<file path="src/rtl/dmem_access_ctrl.sv">
// Data-memory access sequencer for the RV32I MEM stage: valid/ready bus request,
// response wait with timeout, store lane formatting and load extension.
module dmem_access_ctrl #(
  parameter int TIMEOUT_CYC = 256
) (
  input  logic        clk,
  input  logic        rst,
  input  logic        MemRead,
  input  logic        MemWrite,
  input  logic [2:0]  funct3,
  input  logic [31:0] addr,
  input  logic [31:0] wdata,
  output logic        req_valid,
  input  logic        req_ready,
  output logic        req_write,
  output logic [31:0] req_addr,
  output logic [3:0]  req_wstrb,
  output logic [31:0] req_wdata,
  input  logic        rsp_valid,
  input  logic [31:0] rsp_rdata,
  output logic        stall,
  output logic [31:0] load_data,
  output logic        done,
  output logic        misalign,
  output logic        bus_err
);

  localparam int CNT_W = (TIMEOUT_CYC > 2) ? $clog2(TIMEOUT_CYC) : 1;

  typedef enum logic [1:0] {IDLE, REQ, WAIT_RSP, DONE} state_t;

  state_t           state, state_n;
  logic [CNT_W-1:0] cnt;
  logic [2:0]       cap_f3;
  logic [1:0]       cap_lo;
  logic             access, is_byte, is_half, mis_addr, timeout, enter_done;

  // funct3[1:0]: 00 byte, 01 half, anything else (incl. undefined codes) word
  function automatic logic [3:0] store_strb(input logic [2:0] f3, input logic [1:0] lo);
    case (f3[1:0])
      2'b00:   store_strb = 4'b0001 << lo;
      2'b01:   store_strb = 4'b0011 << lo;
      default: store_strb = 4'hF;
    endcase
  endfunction

  function automatic logic [31:0] store_data(input logic [2:0] f3, input logic [31:0] d);
    case (f3[1:0])
      2'b00:   store_data = {4{d[7:0]}};
      2'b01:   store_data = {2{d[15:0]}};
      default: store_data = d;
    endcase
  endfunction

  function automatic logic [31:0] extend_load(input logic [2:0] f3, input logic [1:0] lo,
                                              input logic [31:0] raw);
    logic signed [7:0]  b;
    logic signed [15:0] h;
    logic signed [31:0] bs, hs;
    b  = raw[8*lo +: 8];
    h  = raw[16*lo[1] +: 16];
    bs = b;
    hs = h;
    case (f3[1:0])
      2'b00:   extend_load = f3[2] ? {24'h0, b} : bs;
      2'b01:   extend_load = f3[2] ? {16'h0, h} : hs;
      default: extend_load = raw;
    endcase
  endfunction

  assign access   = MemRead | MemWrite;
  assign is_byte  = (funct3[1:0] == 2'b00);
  assign is_half  = (funct3[1:0] == 2'b01);
  assign mis_addr = is_half ? addr[0] : (!is_byte && (addr[1:0] != 2'b00));
  assign timeout  = ((state == REQ) || (state == WAIT_RSP)) &&
                    (cnt == CNT_W'(TIMEOUT_CYC - 1));

  always_comb begin
    state_n = state;
    stall   = 1'b0;
    case (state)
      IDLE: begin
        if (access && !mis_addr) begin
          stall   = 1'b1;
          state_n = REQ;
        end
      end
      REQ: begin
        stall = 1'b1;
        if (timeout)        state_n = DONE;
        else if (req_ready) state_n = WAIT_RSP;
      end
      WAIT_RSP: begin
        stall = 1'b1;
        if (timeout || rsp_valid) state_n = DONE;
      end
      default: state_n = IDLE;
    endcase
  end

  assign req_valid  = (state == REQ);
  assign done       = (state == DONE);
  assign enter_done = (state_n == DONE) && (state != DONE);

  always_ff @(posedge clk or posedge rst) begin
    if (rst) begin
      state     <= IDLE;
      cnt       <= '0;
      cap_f3    <= '0;
      cap_lo    <= '0;
      req_write <= 1'b0;
      req_addr  <= '0;
      req_wstrb <= '0;
      req_wdata <= '0;
      load_data <= '0;
      misalign  <= 1'b0;
      bus_err   <= 1'b0;
    end else begin
      state    <= state_n;
      misalign <= (state == IDLE) && access && mis_addr;
      bus_err  <= enter_done && timeout;

      if (state == IDLE && state_n == REQ) begin
        cnt       <= '0;
        cap_f3    <= funct3;
        cap_lo    <= addr[1:0];
        // simultaneous MemRead and MemWrite resolves to a load
        req_write <= !MemRead;
        req_addr  <= {addr[31:2], 2'b00};
        req_wstrb <= MemRead ? 4'h0 : store_strb(funct3, addr[1:0]);
        req_wdata <= MemRead ? 32'h0 : store_data(funct3, wdata);
      end else if (state == REQ || state == WAIT_RSP) begin
        cnt <= cnt + 1'b1;
      end

      if (enter_done) begin
        load_data <= (timeout || req_write) ? 32'h0 : extend_load(cap_f3, cap_lo, rsp_rdata);
      end
    end
  end

endmodule
</file>
<file path="config.mk">
export PLATFORM = asap7
export DESIGN_NAME = dmem_access_ctrl
export DESIGN_NICKNAME = d
export VERILOG_FILES = /design/src/rtl/dmem_access_ctrl.sv
export SDC_FILE = /design/constraint.sdc
export NUM_CORES = 1
export LEC_CHECK = 0
export BUFFER_PORTS_ARGS = -buffer_cell BUFx2_ASAP7_75t_R
export CAP_MARGIN = 20
export CORE_ASPECT_RATIO = 1.2
export CORE_MARGIN = 0.5
export CORE_UTILIZATION = 35
export CORNER = TC
export DETAILED_ROUTE_END_ITERATION = 8
export SLEW_MARGIN = 20
export SYNTH_ARGS = -nofsm -noshare
export SYNTH_HDL_FRONTEND = slang
export SYNTH_SLANG_ARGS = --single-unit
</file>
<file path="constraint.sdc">
# times in ps, capacitances in fF
create_clock -name clk -period 390 [get_ports clk]
set_input_delay 19.5 -clock clk [delete_from_list [all_inputs] [get_ports clk]]
set_output_delay 19.5 -clock clk [all_outputs]
set_load 2 [all_outputs]
</file>
==> results.sh <==
export IMPL_yosysWarnings=1
export IMPL_crit_path_top_delay_cell="DFFASRHQNx1"
export IMPL_antenna_diode_count=0
export IMPL_slew_violations=0
export IMPL_synthCells=651
export IMPL_postLayoutSetupSlackWorst_ps=36.7
export IMPL_placement_rows=65
export IMPL_route_vias_total=8368
export IMPL_layout_area_overhead_vs_synth_pct=48.5
export IMPL_cts_tree="built"
export IMPL_post_synth_num_cell_types=32
export IMPL_first_pass_iters=4
export IMPL_count_of_h_tree_levels_built_during_cts=4
export IMPL_placement_setup_worst_slack_ps=61.1
export IMPL_path_cells="OA211x2, NAND2x2, BUFx6f, NAND2x1, BUFx2"
export IMPL_port_buffers=208
export IMPL_cts_max_path_buffers=2
export IMPL_status="finished clean"
export IMPL_cts_buffer_count=17
export IMPL_grt_setup_unrepaired="false"
export IMPL_period_share_pct=90.6
export IMPL_grt_util_m4_pct=3.40
export IMPL_power_net_switching_uw=739
export IMPL_cts_sinks=116
export IMPL_track_usage_pct=10.3
export IMPL_ant_nets=0
export IMPL_ir_drop_mv=3.67
export IMPL_setup_viol_count_final=0
export IMPL_drt_first_iter_violations=190
export IMPL_crit_path_max_fanout=39
export IMPL_layout_nets=1307
export IMPL_powerDensity_nw_per_um2=14900
export IMPL_pwr_share_clk_pct=18.5
export IMPL_timing_critical_path_from_type="register"
export IMPL_slew_limit_headroom_pct=35.9
export IMPL_power_report_internal_total_mw=1.26
export IMPL_timing_setup_critical_path_class="register to output pin"
export IMPL_vias_cell=6.22
export IMPL_remaining_drc_errors=0
export IMPL_hold_worst_slack_ps=3.09
export IMPL_initial_standard_cell_utilization_of_the_core_pct=35.3
export IMPL_final_hold_viol_count=0
export IMPL_core_area_um2=257
export IMPL_gp_routability_congestion=0.548
export IMPL_finalClockSkew_ps=4.91
export IMPL_critical_path_max_stage_delay_ps=80
export IMPL_worst_ep_arrival_time_ps=334
export IMPL_worst_setup_path_end_kind="output pin"
export IMPL_place_hpwl_um=1630
export IMPL_min_path_type="input port to register"
export IMPL_finish_utilization_pct=52.4
export IMPL_horizontal_die_dimension_um=15.7
export IMPL_routed_wl_um=2430
export IMPL_clock_root_buffer="BUFx4"
export IMPL_crit_required_ps=371
export IMPL_fillerInstances=1411
export IMPL_synth_area_per_cell_um2=0.139
export IMPL_first_global_vias=7820
export IMPL_final_layout_size_suffix_gt1_share_pct=51.9
export IMPL_global_route_wire_length_before_repair_um=3820
export IMPL_synth_cell_area_um2=90.6
export IMPL_overall_die_area_um2=292
export IMPL_pin_count=211
export IMPL_max_cap_viol_count=0
export IMPL_most_common_layout_cells="448 x BUFx2, 121 x INVx1, 116 x DFFASRHQNx1, 116 x TIEHIx1, 83 x AO21x1"
export IMPL_mostFrequentLayoutCell="BUFx2"
export IMPL_grt_m2_usage_pct=22.6
export IMPL_avgRoutedWirePerCell_um=1.81
export IMPL_power_leakage_nw=99.6
export IMPL_sw_ratio_pct=36.9
export IMPL_totalNegativeSetupSlack_ps=0
export IMPL_power_share_sequential_pct=31.0
export IMPL_overflow=0
export IMPL_worst_margin_slew_ps=205
export IMPL_maximum_number_of_pins_on_one_net_before_global_route_repair=51
export IMPL_comb_power_share_pct=50.5
export IMPL_fp_dieH_um=18.6
export IMPL_max_freq_mhz=2830
export IMPL_worst_path_dominant_cell_family="flip-flops"
export IMPL_layout_min_cycle_time_ps=353
export IMPL_synth_seq_cells=116
export IMPL_grtUsagem3_pct=21.5
export IMPL_worst_skew_pair_late_latency_ps=83
export IMPL_cts_reportedPaths_clkPinSlew_ps=15
export IMPL_grt_busiest_layer="M2"
export IMPL_synth_seq_area_share_pct=48.5
export IMPL_power_total_mw=2.00
export IMPL_critical_path_buf_inv_count=2
## flip-flops by register name, summed over array words and instances, names as in the netlist
register	flops
bus_err	1
cap_f3	3
state	2
misalign	1
cap_lo	2
req_addr	30
load_data	32
req_wdata	32
req_wstrb	4
cnt	8
req_write	1
## per-stage QoR
stage / area [um^2] / instances
3_3_place_gp: 112 / 1074
5_1_grt: 135 / 1345
6_report: 135 / 1345
2_1_floorplan: 95.7 / 767
3_5_place_dp: 112 / 1074
4_1_cts: 133 / 1328
## worst min-delay path, delay by kind of cell
family,cells,cell delay (ps)
and+or+nand+nor,1,11
buffers and inverters,1,15
AOI/OAI and AO/OA,2,51
## metal layers
metal | share of wire, % | wire, um | vias to the layer above
M5 | 3.1 | 76 | 0
M7 | 0 | 0 | -
M1 | - | - | 3160
M6 | 0 | 0 | 0
M3 | 50 | 1220 | 564
M4 | 10 | 251 | 112
M2 | 36 | 880 | 4532
## path summary, 6_finish.rpt
kind                               start            end  slack [ps]  depth (start not counted)
max reg2reg                       cnt[0]  load_data[30]          44                          7
max in group asynchronous            rst  req_wdata[24]         263                          6
min in group asynchronous            rst  load_data[13]          16                          5
min                            rsp_valid  load_data[20]           3                          4
min reg2reg                load_data[16]  load_data[16]          56                          1
max                             state[0]          stall          37                          5
## Yosys cell counts (all sizes together)
cell type	instances	share of area, %
AND4	1	0.11
TIEHI	1	0.048
AO221	5	0.80
NAND2	17	1.6
XOR2	3	0.53
BUF	47	4.3
XNOR2	1	0.18
OA22	10	1.6
AO21	94	9.2
AND2	34	3.4
OR2	8	0.77
AO32	5	0.64
OAI21	27	3.5
AO22	12	1.7
OA21	49	5.5
OAI22	16	2.6
INV	122	5.9
AOI21	1	0.13
NOR2	12	1.2
OA211	13	1.7
OR4	9	1.0
AOI22	1	0.16
AO222	4	0.77
DFFASRHQN	116	49
AND3	36	3.5
OR3	6	0.58
TIELO	1	0.048
## repair_timing
action | 4_1_cts | 5_1_grt
hold buffers | 222 | 17
gates resized for setup | 0 | 1
endpoints found under the setup margin | 0 | 1
hold endpoints to repair | 143 | 16
setup buffers | 0 | 0
## power groups by stage
stage	Combinational [mW]	Sequential [mW]	Clock (mW)
6_report	1.01	0.620	0.371
5_1_grt	1.06	0.629	0.387
4_1_cts	1.01	0.620	0.376
3_5_place_dp	0.902	0.627	0
3_3_place_gp	0.899	0.625	0
2_1_floorplan	0.680	0.611	0
## cell type report
cell class | instances | area (um^2) | area share, %
inverter | 122 | 5.37 | 3.98
sequential | 116 | 44.0 | 32.7
tie | 118 | 5.16 | 3.83
tap | 130 | 3.79 | 2.82
multi-input combinational | 364 | 37.4 | 27.8
clock inverter | 12 | 0.962 | 0.715
timing repair buffer | 463 | 34.2 | 25.4
clock buffer | 20 | 3.82 | 2.84
## cells by family after synthesis
group / share of synthesized area (%)
flops: 48.5
buf+inv: 10.2
compound gates: 28.3
xor+xnor: 0.708
other cells: 0.0965
simple gates: 12.2
Note: power is estimated with default switching activity, not from simulation.
